**config.mk**
```make
export PLATFORM = ihp-sg13g2
export DESIGN_NAME = key_sw_debounce
export DESIGN_NICKNAME = d
export VERILOG_FILES = /design/src/rtl/key_sw_debounce_pkg.sv /design/src/rtl/key_sw_debounce_chan.sv /design/src/rtl/key_sw_debounce.sv
export SDC_FILE = /design/constraint.sdc
export NUM_CORES = 1
export LEC_CHECK = 0
export BUFFER_PORTS_ARGS = -buffer_cell sg13g2_buf_4
export CORE_ASPECT_RATIO = 1.75
export CORE_UTILIZATION = 35
export DETAILED_ROUTE_END_ITERATION = 16
export GPL_TIMING_DRIVEN = 0
export SYNTH_ARGS = -nofsm -noshare
export SYNTH_HDL_FRONTEND = slang
export SYNTH_HIERARCHICAL = 1
export SYNTH_SLANG_ARGS = --single-unit
```
**constraint.sdc**
```tcl
create_clock -name lb_clk -period 2.3 [get_ports lb_clk]
set_input_delay 0.115 -clock lb_clk [delete_from_list [all_inputs] [get_ports lb_clk]]
set_output_delay 0.115 -clock lb_clk [all_outputs]
set_load 0.1 [all_outputs]
```
**src/rtl/key_sw_debounce_pkg.sv**
```systemverilog
// Shared constants for the key/switch input-conditioning stage.
// Defaults assume a 50 MHz lb_clk sampled at 1 kHz.
package key_sw_debounce_pkg;

  localparam int unsigned LB_CLK_HZ = 50_000_000;
  localparam int unsigned SAMPLE_HZ = 1_000;

  localparam int unsigned N_KEY_DEF = 4;
  localparam int unsigned N_SW_DEF  = 3;

  localparam int unsigned TICK_DIV_DEF       = LB_CLK_HZ / SAMPLE_HZ;
  localparam int unsigned DEBOUNCE_TICKS_DEF = 20;

  function automatic int unsigned cnt_width(input int unsigned n);
    return (n > 1) ? $clog2(n) : 1;
  endfunction

endpackage

```
**src/rtl/key_sw_debounce_chan.sv**
```systemverilog
// One debounced input: 2-flop synchroniser, tick-driven run counter,
// stable level flop and registered edge pulses.
module debounce_chan
  import key_sw_debounce_pkg::*;
#(
  parameter int unsigned DEBOUNCE_TICKS = DEBOUNCE_TICKS_DEF,
  parameter logic        RESET_VAL      = 1'b0
) (
  input  logic lb_clk,
  input  logic rst_n,
  input  logic tick,
  input  logic pad,
  output logic clean,
  output logic rise,
  output logic fall,
  output logic change
);

  localparam int unsigned CW = cnt_width(DEBOUNCE_TICKS + 1);
  localparam logic [CW-1:0] LAST = CW'(DEBOUNCE_TICKS - 1);

  logic          meta;
  logic          synced;
  logic [CW-1:0] cnt;
  logic          differ;
  logic          accept;

  assign differ = synced ^ clean;
  assign accept = differ & tick & (cnt == LAST);

  always_ff @(posedge lb_clk or negedge rst_n) begin
    if (!rst_n) begin
      meta   <= RESET_VAL;
      synced <= RESET_VAL;
      clean  <= RESET_VAL;
      cnt    <= '0;
      rise   <= 1'b0;
      fall   <= 1'b0;
      change <= 1'b0;
    end else begin
      meta   <= pad;
      synced <= meta;
      rise   <= accept & synced;
      fall   <= accept & ~synced;
      change <= accept;
      // any sample matching the stable level restarts the window
      if (!differ) begin
        cnt <= '0;
      end else if (tick) begin
        if (accept) begin
          clean <= synced;
          cnt   <= '0;
        end else begin
          cnt <= cnt + 1'b1;
        end
      end
    end
  end

endmodule

```
**src/rtl/key_sw_debounce.sv**
```systemverilog
// Key/switch conditioning: shared sample prescaler feeding one
// debounce channel per pad; outputs keep raw pad polarity.
module key_sw_debounce
  import key_sw_debounce_pkg::*;
#(
  parameter int unsigned N_KEY          = N_KEY_DEF,
  parameter int unsigned N_SW           = N_SW_DEF,
  parameter int unsigned TICK_DIV       = TICK_DIV_DEF,
  parameter int unsigned DEBOUNCE_TICKS = DEBOUNCE_TICKS_DEF
) (
  input  logic             lb_clk,
  input  logic             rst_n,
  input  logic [N_KEY-1:0] key_raw,
  input  logic [N_SW-1:0]  sw_raw,
  output logic [N_KEY-1:0] key_clean,
  output logic [N_SW-1:0]  sw_clean,
  output logic [N_KEY-1:0] key_press,
  output logic [N_KEY-1:0] key_release,
  output logic [N_SW-1:0]  sw_change
);

  localparam int unsigned PW = cnt_width(TICK_DIV);
  localparam logic [PW-1:0] PMAX = PW'(TICK_DIV - 1);

  logic [PW-1:0] pcnt;
  logic          tick;

  assign tick = (pcnt == PMAX);

  always_ff @(posedge lb_clk or negedge rst_n) begin
    if (!rst_n) begin
      pcnt <= '0;
    end else if (tick) begin
      pcnt <= '0;
    end else begin
      pcnt <= pcnt + 1'b1;
    end
  end

  logic [N_KEY-1:0] key_chg_unused;
  logic [N_SW-1:0]  sw_rise_unused;
  logic [N_SW-1:0]  sw_fall_unused;

  for (genvar i = 0; i < N_KEY; i++) begin : g_key
    debounce_chan #(
      .DEBOUNCE_TICKS(DEBOUNCE_TICKS),
      .RESET_VAL     (1'b1)
    ) u_chan (
      .lb_clk(lb_clk),
      .rst_n (rst_n),
      .tick  (tick),
      .pad   (key_raw[i]),
      .clean (key_clean[i]),
      .rise  (key_release[i]),
      .fall  (key_press[i]),
      .change(key_chg_unused[i])
    );
  end

  for (genvar i = 0; i < N_SW; i++) begin : g_sw
    debounce_chan #(
      .DEBOUNCE_TICKS(DEBOUNCE_TICKS),
      .RESET_VAL     (1'b0)
    ) u_chan (
      .lb_clk(lb_clk),
      .rst_n (rst_n),
      .tick  (tick),
      .pad   (sw_raw[i]),
      .clean (sw_clean[i]),
      .rise  (sw_rise_unused[i]),
      .fall  (sw_fall_unused[i]),
      .change(sw_change[i])
    );
  end

endmodule

```
==> results.rst, run 1 <==
.. list-table::
   :header-rows: 1

   * - Metric
     - Value
   * - Power density relative to cell area
     - approximately 440 mW/mm^2
   * - Number of global-route vias before repair
     - 2430
   * - Max-cap check violation count
     - 0
   * - Drt drc
     - 0
   * - Clock network latency to the later pin of the worst-skew pair
     - roughly 0.30 ns
   * - Cell at the root of the clock tree
     - sg13g2_buf_8
   * - Level count of the clock H-tree
     - 4
   * - Max clock buf depth
     - 2
   * - Worst path depth
     - 9
   * - Data arrival time of the worst path
     - between 2 and 2.5 ns
   * - Worst path setup slack after routing
     - around 0.3 ns
   * - Wire length of the first global-routing pass
     - about 15000 um
   * - First-pass iteration count of the detailed router
     - 4
   * - Result of the run
     - finished, violations left
   * - Critical path, cell by cell
     - nand4_1 -> buf_4 -> buf_1 -> nor4_2 -> buf_1 -> buf_1 -> nand3_1 -> or4_2 -> mux2_1
   * - Final hold slack
     - 0.1920 ns
   * - Gates resized, CTS repair
     - 0
   * - Number of buffers and inverters on the critical path
     - 4
   * - Diode insertion count for antenna repair
     - 0
   * - Capture point of the worst reg-to-reg path
     - g_key[3].u_chan/clean
   * - Most used cell along the critical path
     - sg13g2_buf_1
   * - Via/cell ratio
     - 6.067
   * - Total area of sequential cells
     - between 0.004 and 0.005 mm^2
   * - Count of nets left with antenna violations after detail routing
     - 0
   * - Maximum resistive drop on vdd
     - between 6 and 7 mV
   * - Worst path max stage delay
     - 0.29 ns
   * - Cell family with most CP delay
     - simple AND/OR/NAND/NOR gates
   * - Synthesized netlist cell count
     - ~320
   * - Mapped Avg Cell Area
     - approximately 21 um^2
   * - Worst r2r src
     - pcnt[0]
   * - Overall die height
     - roughly 220 um
   * - Type of the worst setup path
     - flop to flop
   * - Setup tns final
     - 0 ns
   * - Final setup vio count
     - 0
   * - CTS hold repair buffers
     - 7
   * - Worst rel slew slack
     - about nine tenths
   * - Clock tree sinks
     - 83
   * - Pins over their fanout limit
     - 1
   * - Standard cell area after detailed placement
     - a little over 0.007 mm^2
   * - Global-route usage over all layers
     - ~4.6%
   * - Failing checks
     - max-fanout violations
   * - Vias after detailed routing
     - between 2k and 2.5k
   * - TritonCTS clock tree
     - done
   * - I/O pin count
     - 27
   * - Cell row count
     - between 40 and 50
   * - Area overhead of the layout relative to synthesis
     - 22.39%
   * - Detailed Place HPWL
     - ~6500 um
   * - Slew at the pin closest to its max-slew limit
     - approximately 0.26 ns
   * - Ys Warns
     - 10
   * - Post-place setup slack
     - between 0.3 and 0.4 ns
   * - RSZ-0062 raised after global routing
     - false
   * - Nets
     - about 400
   * - Drt total wl
     - 9118 um
   * - Kind of start point of the critical path
     - flop
   * - Hold WC Path Type
     - flop to flop
   * - Post-Layout Inst Area
     - around 0.0080 mm^2
   * - Die area
     - 0.02986 mm^2
   * - Fin crit share
     - roughly 87%
   * - IO Port Bufs
     - 26
   * - Remaining global-route overflow
     - 0
   * - Timing-limited maximum frequency
     - approximately 500 MHz
   * - Maximum fanout encountered on the critical timing path
     - 8
   * - Die width
     - about 140 um
   * - R2R setup slack
     - 0.30 ns
   * - Cell count of the worst reg-to-reg path
     - 9
   * - Final critical-path required period
     - roughly 2.0 ns
   * - LEAKAGE
     - just under 700 nW
   * - Sum of Metal4 wire segment lengths after detailed routing
     - roughly 97 um
   * - Routed length per instance
     - around 23 um
   * - Number of design-rule violations left by the first detailed-router iteration
     - between 100 and 150
   * - Capturing instance or port of the critical path
     - g_key[3].u_chan/clean
   * - Post-CTS setup buffers
     - 0
   * - Number of buffers created by CTS
     - 17
   * - Placeable core area
     - around 0.018 mm^2
   * - Worst setup skew after layout
     - just over 0.006 ns
   * - Initial core utilization
     - 35.84%
   * - Number of fillers in the final layout
     - roughly 1.1k
   * - Launching instance or port of the critical path
     - pcnt[0]
   * - Netlist area before placement
     - approximately 0.0065 mm^2
   * - Tap cells
     - 0
   * - Largest net degree at the start of global routing
     - 17
   * - Share of cells above drive strength 1
     - between 10% and 20%
   * - Post-Syn Nets
     - ~330
   * - Metal2 WL
     - about 5700 um
   * - Final weighted congestion of routability-driven global placement
     - between 0.4 and 0.5
   * - Number of slew-limit violations in the final report
     - 0
   * - Clock slew at reported path FFs
     - 0.03 ns
   * - Number of antenna violations at the first check in global routing
     - 0
   * - Required time of the critical path
     - about 2.5 ns
   * - Combined area of the multi-input logic cells
     - 0.002341 mm^2
   * - Slowest library cell on the worst path
     - sg13g2_or4_2
   * - Final hold violation count
     - 0
   * - Critical Path Sink Type
     - flop
   * - Metal3 wire length
     - ~3400 um
-- sequential cells by signal, indices dropped and copies added (netlist names) --
| register | flops |
|---|---|
| g_key.u_chan/clean | 4 |
| g_key.u_chan/cnt | 20 |
| g_key.u_chan/fall | 4 |
| g_key.u_chan/meta | 4 |
| g_key.u_chan/rise | 4 |
| g_key.u_chan/synced | 4 |
| g_sw.u_chan/change | 3 |
| g_sw.u_chan/clean | 3 |
| g_sw.u_chan/cnt | 15 |
| g_sw.u_chan/meta | 3 |
| g_sw.u_chan/synced | 3 |
| pcnt | 16 |
-- layer usage --
metal / vias up / global-route usage [%] / share of wire (%)
Metal2: 1099 / 13.75 / 62
Metal3: 25 / 5.627 / 37
Metal4: 0 / 0.06390 / 1.1
Metal1: 1321 / - / -
Metal5: - / 0 / 0
-- cells in the final DEF (no fill, tap or decap) --
| master | instances |
|---|---|
| sg13g2_a21oi_1 | 14 |
| sg13g2_buf_1 | 21 |
| sg13g2_buf_16 | 16 |
| sg13g2_buf_4 | 27 |
| sg13g2_buf_8 | 1 |
| sg13g2_dfrbpq_1 | 83 |
| sg13g2_dlygate4sd3_1 | 7 |
| sg13g2_inv_1 | 35 |
| sg13g2_mux2_1 | 7 |
| sg13g2_mux2_2 | 7 |
| sg13g2_nand2_1 | 20 |
| sg13g2_nand3_1 | 18 |
| sg13g2_nand3b_1 | 1 |
| sg13g2_nand4_1 | 12 |
| sg13g2_nor2_1 | 48 |
| sg13g2_nor2b_1 | 7 |
| sg13g2_nor3_1 | 10 |
| sg13g2_nor4_1 | 10 |
| sg13g2_nor4_2 | 2 |
| sg13g2_or3_2 | 7 |
| sg13g2_or4_2 | 7 |
| sg13g2_xnor2_1 | 25 |
| sg13g2_xor2_1 | 18 |
-- layout make-up --
| type | instances | share of cell area [%] |
|---|---|---|
| flip-flops and latches | 83 | 50.79 |
| multi-input cells | 213 | 29.24 |
| clock buffers | 17 | 9.361 |
| repair buffers | 54 | 8.046 |
| inverters | 22 | 1.496 |
| clock inverters | 13 | 0.8840 |
| plain buffers | 1 | 0.1813 |
-- worst min path at each step --
stage                                     from                     end  slack (ns)  cells past startpoint
after floorplan                      sw_raw[0]     g_sw[0].u_chan/meta        0.15                      0
after global placement     g_sw[0].u_chan/meta   g_sw[0].u_chan/synced        0.18                      0
after detailed placement  g_key[3].u_chan/meta  g_key[3].u_chan/synced        0.18                      0
after CTS                 g_key[3].u_chan/meta  g_key[3].u_chan/synced        0.19                      0
after global routing       g_sw[0].u_chan/meta   g_sw[0].u_chan/synced        0.20                      0
final                      g_sw[0].u_chan/meta   g_sw[0].u_chan/synced        0.19                      0
-- metrics by stage --
stage	utilization (%)	instances	power [mW]
3_5_place_dp	38.75	366	2.011
4_1_cts	43.87	403	3.557
6_report	43.87	403	3.524
3_3_place_gp	37.91	345	2.003
2_1_floorplan	-	319	1.977
5_1_grt	43.87	403	3.618
-- where the power goes --
group | internal, mW | switching [mW] | total (mW)
combinational | 0.0187 | 0.0279 | 0.0466
clock | 1.06 | 0.466 | 1.52
sequential | 1.95 | 0.00367 | 1.95
(Power assumes the default switching activity.)
==> run 2, diff against run 1 <==
ABC_AREA = 1   (was default)
==> run 2 against run 1 <==
Against the previous run: the run still ends with max-fanout violations unresolved; setup slack got worse by 0.016 ns; wire length up 11%; total power rose by 0.59%; critical path depth grew 4; clock power hardly changed; global-route usage grew 0.26 points; synthesized area increased by 6.4%; final cell count increased by 24%; non-clock buffer count is the same; sequential power about the same.
==> results.rst, run 2 <==
.. list-table::
   :header-rows: 1

   * - Metric
     - Value
   * - Result of the run
     - finished, violations left
   * - Failing checks
     - max-fanout violations
   * - Data arrival time of the worst path
     - 2.19 ns (about the same)
   * - Required time of the critical path
     - 2.47 ns (about the same)
   * - Clock network latency to the later pin of the worst-skew pair
     - 0.30 ns (about the same)
   * - I/O pin count
     - 27 (unchanged)
   * - Max-cap check violation count
     - 0 (unchanged)
   * - Register with the most flip-flops
     - g_key.u_chan/cnt
   * - Max clock buf depth
     - 2 (unchanged)
   * - Area overhead of the layout relative to synthesis
     - 21.18%
   * - Fin crit share
     - 87.61% (+0.68 points)
   * - Cell at the root of the clock tree
     - sg13g2_buf_8
   * - Overall die height
     - 221.5 um (+2.6%)
   * - Number of buffers created by CTS
     - 17 (unchanged)
   * - R2R setup slack
     - 0.28 ns (-0.02 ns)
   * - Largest net degree at the start of global routing
     - 17 (unchanged)
   * - Drt total wl
     - 10090 um (+11%)
   * - Wire length of the first global-routing pass
     - 16870 um (+13%)
   * - Hold WC Path Type
     - primary input to async pin
   * - Final setup vio count
     - 0 (unchanged)
   * - Max FFs per register
     - 20 (unchanged)
   * - Number of slew-limit violations in the final report
     - 0 (unchanged)
   * - Utilization after layout
     - 43.80% (-0.068 points)
   * - Remaining global-route overflow
     - 0 (unchanged)
   * - Share of cells above drive strength 1
     - 17.20% (+0.57 points)
   * - Kind of start point of the critical path
     - flop
   * - Power density relative to cell area
     - 420.5 mW/mm^2 (-4.5%)
   * - Maximum fanout encountered on the critical timing path
     - 8 (unchanged)
   * - Die width
     - 141.6 um (+2.3%)
   * - Placeable core area
     - 0.01925 mm^2 (+5.5%)
   * - Clock slew at reported path FFs
     - 0.03 ns (about the same)
   * - Diode insertion count for antenna repair
     - 0 (unchanged)
   * - LEAKAGE
     - 727.9 nW (+5.4%)
   * - Nets
     - 498 (+24%)
   * - Final weighted congestion of routability-driven global placement
     - 0.4729 (-2.1%)
   * - TritonCTS clock tree
     - done
   * - Die area
     - 0.03136 mm^2 (+5.0%)
   * - Pins over their fanout limit
     - 1 (unchanged)
   * - Initial core utilization
     - 36.14% (+0.30 points)
   * - Commonest cells after routing, fill and taps aside
     - sg13g2_dfrbpq_1 (83), sg13g2_nand2_1 (78), sg13g2_inv_1 (62), sg13g2_nor2_1 (46), sg13g2_buf_4 (26)
   * - Detailed Place HPWL
     - 7533 um (+15%)
   * - Routed length per instance
     - 20.18 um (-11%)
   * - Number of global-route vias before repair
     - 2801 (+15%)
   * - Number of antenna violations at the first check in global routing
     - 0 (unchanged)
   * - Most frequent standard cell in the layout excluding fill and tap cells
     - sg13g2_dfrbpq_1
   * - Tap cells
     - 0 (unchanged)
   * - IO Port Bufs
     - 26 (unchanged)
   * - Number of design-rule violations left by the first detailed-router iteration
     - 113 (+5.6%)
   * - Largest registers
     - g_key.u_chan/cnt x20, pcnt x16, g_sw.u_chan/cnt x15
   * - Netlist area before placement
     - 0.006956 mm^2 (+6.4%)
   * - Post-Syn Nets
     - 424 (+29%)
   * - Clock tree sinks
     - 83 (unchanged)
   * - Worst setup skew after layout
     - 0.007047 ns (+0.0009878 ns)
   * - Ys Warns
     - 10 (unchanged)
   * - Number of fillers in the final layout
     - 1148 (+6.7%)
   * - Vias after detailed routing
     - 2753 (+13%)
   * - Final critical-path required period
     - 2.015 ns (+0.01564 ns)
   * - Synthesized netlist cell count
     - 415 (+30%)
   * - Global-route usage over all layers
     - 4.823% (+0.26 points)
   * - Slew at the pin closest to its max-slew limit
     - 0.2803 ns (+0.01683 ns)
   * - Post-CTS setup buffers
     - 0 (unchanged)
   * - Count of nets left with antenna violations after detail routing
     - 0 (unchanged)
   * - Type of the worst setup path
     - flop to flop
   * - Maximum resistive drop on vdd
     - 3.157 mV (-47%)
   * - RSZ-0062 raised after global routing
     - false
   * - Cell row count
     - 48 (+2.1%)
   * - First-pass iteration count of the detailed router
     - 4 (unchanged)
   * - Worst rel slew slack
     - 88.82% (-0.67 points)
   * - Setup tns final
     - 0 ns (unchanged)
   * - Drt drc
     - 0 (unchanged)
   * - Cell count of the worst reg-to-reg path
     - 13 (+4)
   * - Level count of the clock H-tree
     - 4 (unchanged)
   * - Via/cell ratio
     - 5.506 (-9.2%)
   * - Final hold violation count
     - 0 (unchanged)
   * - Timing-limited maximum frequency
     - 496.3 MHz (-0.78%)
   * - Critical Path Sink Type
     - flop
   * - Mapped Avg Cell Area
     - 16.76 um^2 (-18%)
[run 2: power breakdown]
group	total (mW)	switching (mW)	internal, mW
Clock	1.53	0.473	1.06
Sequential	1.95	0.00486	1.95
Combinational	0.0590	0.0360	0.0229
Total	3.54	0.514	3.03
[run 2: final cells by class]
cell class	count	area, um^2	share of cell area (%)
Clock buffer	17	749.3	8.889
Clock inverter	13	70.76	0.8394
Inverter	57	324.8	3.853
Multi-Input combinational cell	275	2566	30.43
Sequential cell	83	4066	48.24
Timing Repair Buffer	55	653.2	7.749
[run 2: metal layers]
metal   track usage (%)  wire length, um
Metal2            13.51             6240
Metal5                0                1
Metal3            6.505             3698
Metal4          0.05850              152
[run 2: critical path, cell delays in order, from the launching register on]
cell and delay [ns]:
sg13g2_dfrbpq_1 0.21, sg13g2_nand2_2 0.09, sg13g2_nor3_2 0.16, sg13g2_nand4_1 0.22, sg13g2_inv_1 0.07, sg13g2_buf_1 0.13
sg13g2_buf_1 0.20, sg13g2_buf_1 0.22, sg13g2_buf_2 0.18, sg13g2_nand3_1 0.16, sg13g2_nor2_2 0.08, sg13g2_nor2_1 0.06
sg13g2_nand2_1 0.05, sg13g2_nand2_1 0.06
[run 2: worst paths after layout]
check                                         end            startpoint
min in group lb_clk        g_key[2].u_chan/synced  g_key[2].u_chan/meta
max in group asynchronous  g_key[1].u_chan/cnt[2]                 rst_n
min                                      pcnt[13]                 rst_n
min reg2reg                g_key[2].u_chan/synced  g_key[2].u_chan/meta
max                        g_key[1].u_chan/cnt[2]               pcnt[0]
max reg2reg                g_key[1].u_chan/cnt[2]               pcnt[0]
[run 2: through the flow]
step           worst slack (ns)  area (um^2)  cells  hold slack [ns]  power [mW]
2_1_floorplan            0.6007         6956    415           0.1472       1.988
3_3_place_gp             0.1291         7334    441           0.1852       2.017
3_5_place_dp             0.2168         7493    463           0.1842       2.025
4_1_cts                  0.1765         8428    500           0.1913       3.575
5_1_grt                 0.04830         8430    500           0.1993       3.637
6_report                 0.2850         8430    500           0.1663       3.544
[run 2: timing repair]
item	in CTS	in global routing
endpoints found under the hold margin	7	0
hold buffers	7	0
gates resized for setup	0	1
setup endpoints to repair	0	1
==> run 3, diff against run 2 <==
CORE_UTILIZATION = 29   (was 35)
==> run 3 against run 2 <==
Against the previous run: the run still ends with max-fanout violations unresolved; register-to-register slack better by 0.26 ns; first-iteration DRC count grew 21%; critical path depth is the same; utilization decreased by 7.7 points; die area is 16% higher; critical path type unchanged; critical endpoint is now g_sw[0].u_chan/cnt[4].
==> results.rst, run 3 (same netlist as run 2, synthesis figures left out) <==
.. list-table::
   :header-rows: 1

   * - Metric
     - Value
   * - Drt total wl
     - 10190 um (+0.95%)
   * - Clock slew at reported path FFs
     - 0.03 ns (about the same)
   * - Register with the most flip-flops
     - g_key.u_chan/cnt
   * - Number of antenna violations at the first check in global routing
     - 0 (unchanged)
   * - Final setup vio count
     - 0 (unchanged)
   * - Nets
     - 500 (+0.40%)
   * - I/O pin count
     - 27 (unchanged)
   * - Data arrival time of the worst path
     - 1.93 ns (-0.26 ns)
   * - Detailed Place HPWL
     - 7595 um (+0.83%)
   * - Largest net degree at the start of global routing
     - 17 (unchanged)
   * - Wire length of the first global-routing pass
     - 17260 um (+2.3%)
   * - Cell row count
     - 53 (+10%)
   * - Required time of the critical path
     - 2.48 ns (about the same)
   * - RSZ-0062 raised after global routing
     - false
   * - Share of cells above drive strength 1
     - 16.93% (-0.27 points)
   * - Final weighted congestion of routability-driven global placement
     - 0.4698 (-0.66%)
   * - Standard cell area after detailed placement
     - 0.007508 mm^2 (+0.19%)
   * - Setup tns final
     - 0 ns (unchanged)
   * - Drt drc
     - 0 (unchanged)
   * - Number of buffers created by CTS
     - 17 (unchanged)
   * - Vias after detailed routing
     - 2815 (+2.3%)
   * - Pins over their fanout limit
     - 1 (unchanged)
   * - Hold WC Path Type
     - primary input to async pin
   * - Final critical-path required period
     - 1.757 ns (-0.2577 ns)
   * - Diode insertion count for antenna repair
     - 0 (unchanged)
   * - Post-place setup slack
     - 0.5521 ns (+0.3353 ns)
   * - Final hold slack
     - 0.1565 ns (-0.009758 ns)
   * - Maximum fanout encountered on the critical timing path
     - 8 (unchanged)
   * - Fin crit share
     - 76.40% (-11 points)
   * - Metal3 usage
     - 5.911% (-0.59 points)
   * - Critical Path Sink Type
     - flop
   * - Die width
     - 152.1 um (+7.4%)
   * - Type of the worst setup path
     - flop to flop
   * - Clock tree sinks
     - 83 (unchanged)
   * - Number of design-rule violations left by the first detailed-router iteration
     - 137 (+21%)
   * - Routing usage on Metal4
     - 0% (-0.058 points)
   * - Maximum resistive drop on vdd
     - 7.224 mV (+130%)
   * - Worst path setup slack after routing
     - 0.5427 ns (+0.2577 ns)
   * - LEAKAGE
     - 979.3 nW (+35%)
   * - Initial core utilization
     - 29.77% (-6.4 points)
   * - Clock network latency to the later pin of the worst-skew pair
     - 0.29 ns (about the same)
   * - TritonCTS clock tree
     - done
   * - Overall die height
     - 239.9 um (+8.3%)
   * - First-pass iteration count of the detailed router
     - 4 (unchanged)
   * - Placeable core area
     - 0.02337 mm^2 (+21%)
   * - Global-route usage over all layers
     - 4.079% (-0.74 points)
   * - Kind of start point of the critical path
     - flop
   * - Tap cells
     - 0 (unchanged)
   * - Max FFs per register
     - 20 (unchanged)
   * - Metal2 routing resource usage after global routing
     - 11.03% (-2.5 points)
   * - Cell at the root of the clock tree
     - sg13g2_buf_8
   * - Area overhead of the layout relative to synthesis
     - 21.36%
   * - Worst setup skew after layout
     - 0.003761 ns (-0.003286 ns)
   * - Number of slew-limit violations in the final report
     - 0 (unchanged)
   * - Via/cell ratio
     - 5.608 (+1.8%)
   * - Busiest layer in global routing
     - Metal2
   * - Die area
     - 0.03648 mm^2 (+16%)
   * - Most frequent standard cell in the layout excluding fill and tap cells
     - sg13g2_dfrbpq_1
   * - Count of nets left with antenna violations after detail routing
     - 0 (unchanged)
   * - Gates resized, CTS repair
     - 0 (unchanged)
   * - Result of the run
     - finished, violations left
   * - Remaining global-route overflow
     - 0 (unchanged)
   * - Worst rel slew slack
     - 89.30% (+0.48 points)
   * - Post-CTS setup buffers
     - 0 (unchanged)
   * - Failing checks
     - max-fanout violations
   * - Post-Layout Inst Area
     - 0.008442 mm^2 (+0.15%)
   * - Timing-limited maximum frequency
     - 569.1 MHz (+15%)
   * - IO Port Bufs
     - 26 (unchanged)
   * - Final hold violation count
     - 0 (unchanged)
   * - Largest registers
     - g_key.u_chan/cnt x20, pcnt x16, g_sw.u_chan/cnt x15
   * - Level count of the clock H-tree
     - 4 (unchanged)
   * - Slew at the pin closest to its max-slew limit
     - 0.2682 ns (-0.01211 ns)
   * - PnR Total Power
     - 3.551 mW (+0.18%)
   * - Number of global-route vias before repair
     - 2915 (+4.1%)
   * - Commonest cells after routing, fill and taps aside
     - sg13g2_dfrbpq_1 (83), sg13g2_nand2_1 (78), sg13g2_inv_1 (62), sg13g2_nor2_1 (46), sg13g2_buf_4 (26)
   * - Max-cap check violation count
     - 0 (unchanged)
   * - Max clock buf depth
     - 2 (unchanged)
   * - Routed length per instance
     - 20.29 um (+0.55%)
   * - Power density relative to cell area
     - 420.6 mW/mm^2 (about the same)
[run 3: changes by cell type in the layout (fill, tap and decap cells not counted)]
| cell | change |
|---|---|
| sg13g2_buf_2 | -1 |
| sg13g2_buf_1 | +3 |
[run 3: repair_timing]
item | 4_1_cts | 5_1_grt
hold buffers | 7 | 0
endpoints found under the setup margin | 0 | 0
endpoints found under the hold margin | 7 | 0
[run 3: worst max-delay path: stages (launching register included)]
cell and delay, ns:
sg13g2_dfrbpq_1 0.21, sg13g2_nand2_2 0.09, sg13g2_nor3_2 0.18, sg13g2_nand4_1 0.23, sg13g2_inv_1 0.10, sg13g2_buf_1 0.13
sg13g2_buf_1 0.19, sg13g2_nand2_1 0.09, sg13g2_nor2b_1 0.08, sg13g2_nand2_2 0.10, sg13g2_nand2_1 0.07, sg13g2_nor2_1 0.05
sg13g2_nor2b_1 0.08, sg13g2_nor2b_2 0.04
[run 3: final cells by class]
class	instances	area (um^2)
Clock buffer	17	749.3
Clock inverter	13	70.76
Fill cell	1487	14930
Inverter	57	324.8
Multi-Input combinational cell	275	2566
Sequential cell	83	4066
Timing Repair Buffer	57	665.9
[run 3: worst paths after layout]
check	from	endpoint	slack, ns	depth (start not counted)
min reg2reg	g_sw[0].u_chan/meta	g_sw[0].u_chan/synced	0.19	0
min	rst_n	g_sw[1].u_chan/cnt[1]	0.16	2
min in group lb_clk	g_sw[0].u_chan/meta	g_sw[0].u_chan/synced	0.19	0
max reg2reg	pcnt[0]	g_sw[0].u_chan/cnt[4]	0.54	13
max	pcnt[0]	g_sw[0].u_chan/cnt[4]	0.54	13
max in group asynchronous	rst_n	g_key[3].u_chan/cnt[3]	1.55	4
[run 3: power by group]
| group | internal [mW] | switching [mW] | total (mW) |
|---|---|---|---|
| Combinational | 0.0231 | 0.0359 | 0.0591 |
| Sequential | 1.95 | 0.00484 | 1.95 |
| Clock | 1.06 | 0.480 | 1.54 |
[run 3: stage by stage]
stage / cells / utilization (%)
5_1_grt: 502 / 36.13
2_1_floorplan: 415 / -
3_3_place_gp: 441 / 31.38
6_report: 502 / 36.13
3_5_place_dp: 465 / 32.13
4_1_cts: 502 / 36.13
[run 3: metal layers]
| layer | share of wire (%) | routed length, um | up-vias |
|---|---|---|---|
| Metal4 | 1.7 | 175 | 2 |
| Metal1 | - | - | 1543 |
| Metal5 | 0.020 | 2 | - |
| Metal2 | 58 | 5949 | 1229 |
| Metal3 | 40 | 4060 | 41 |
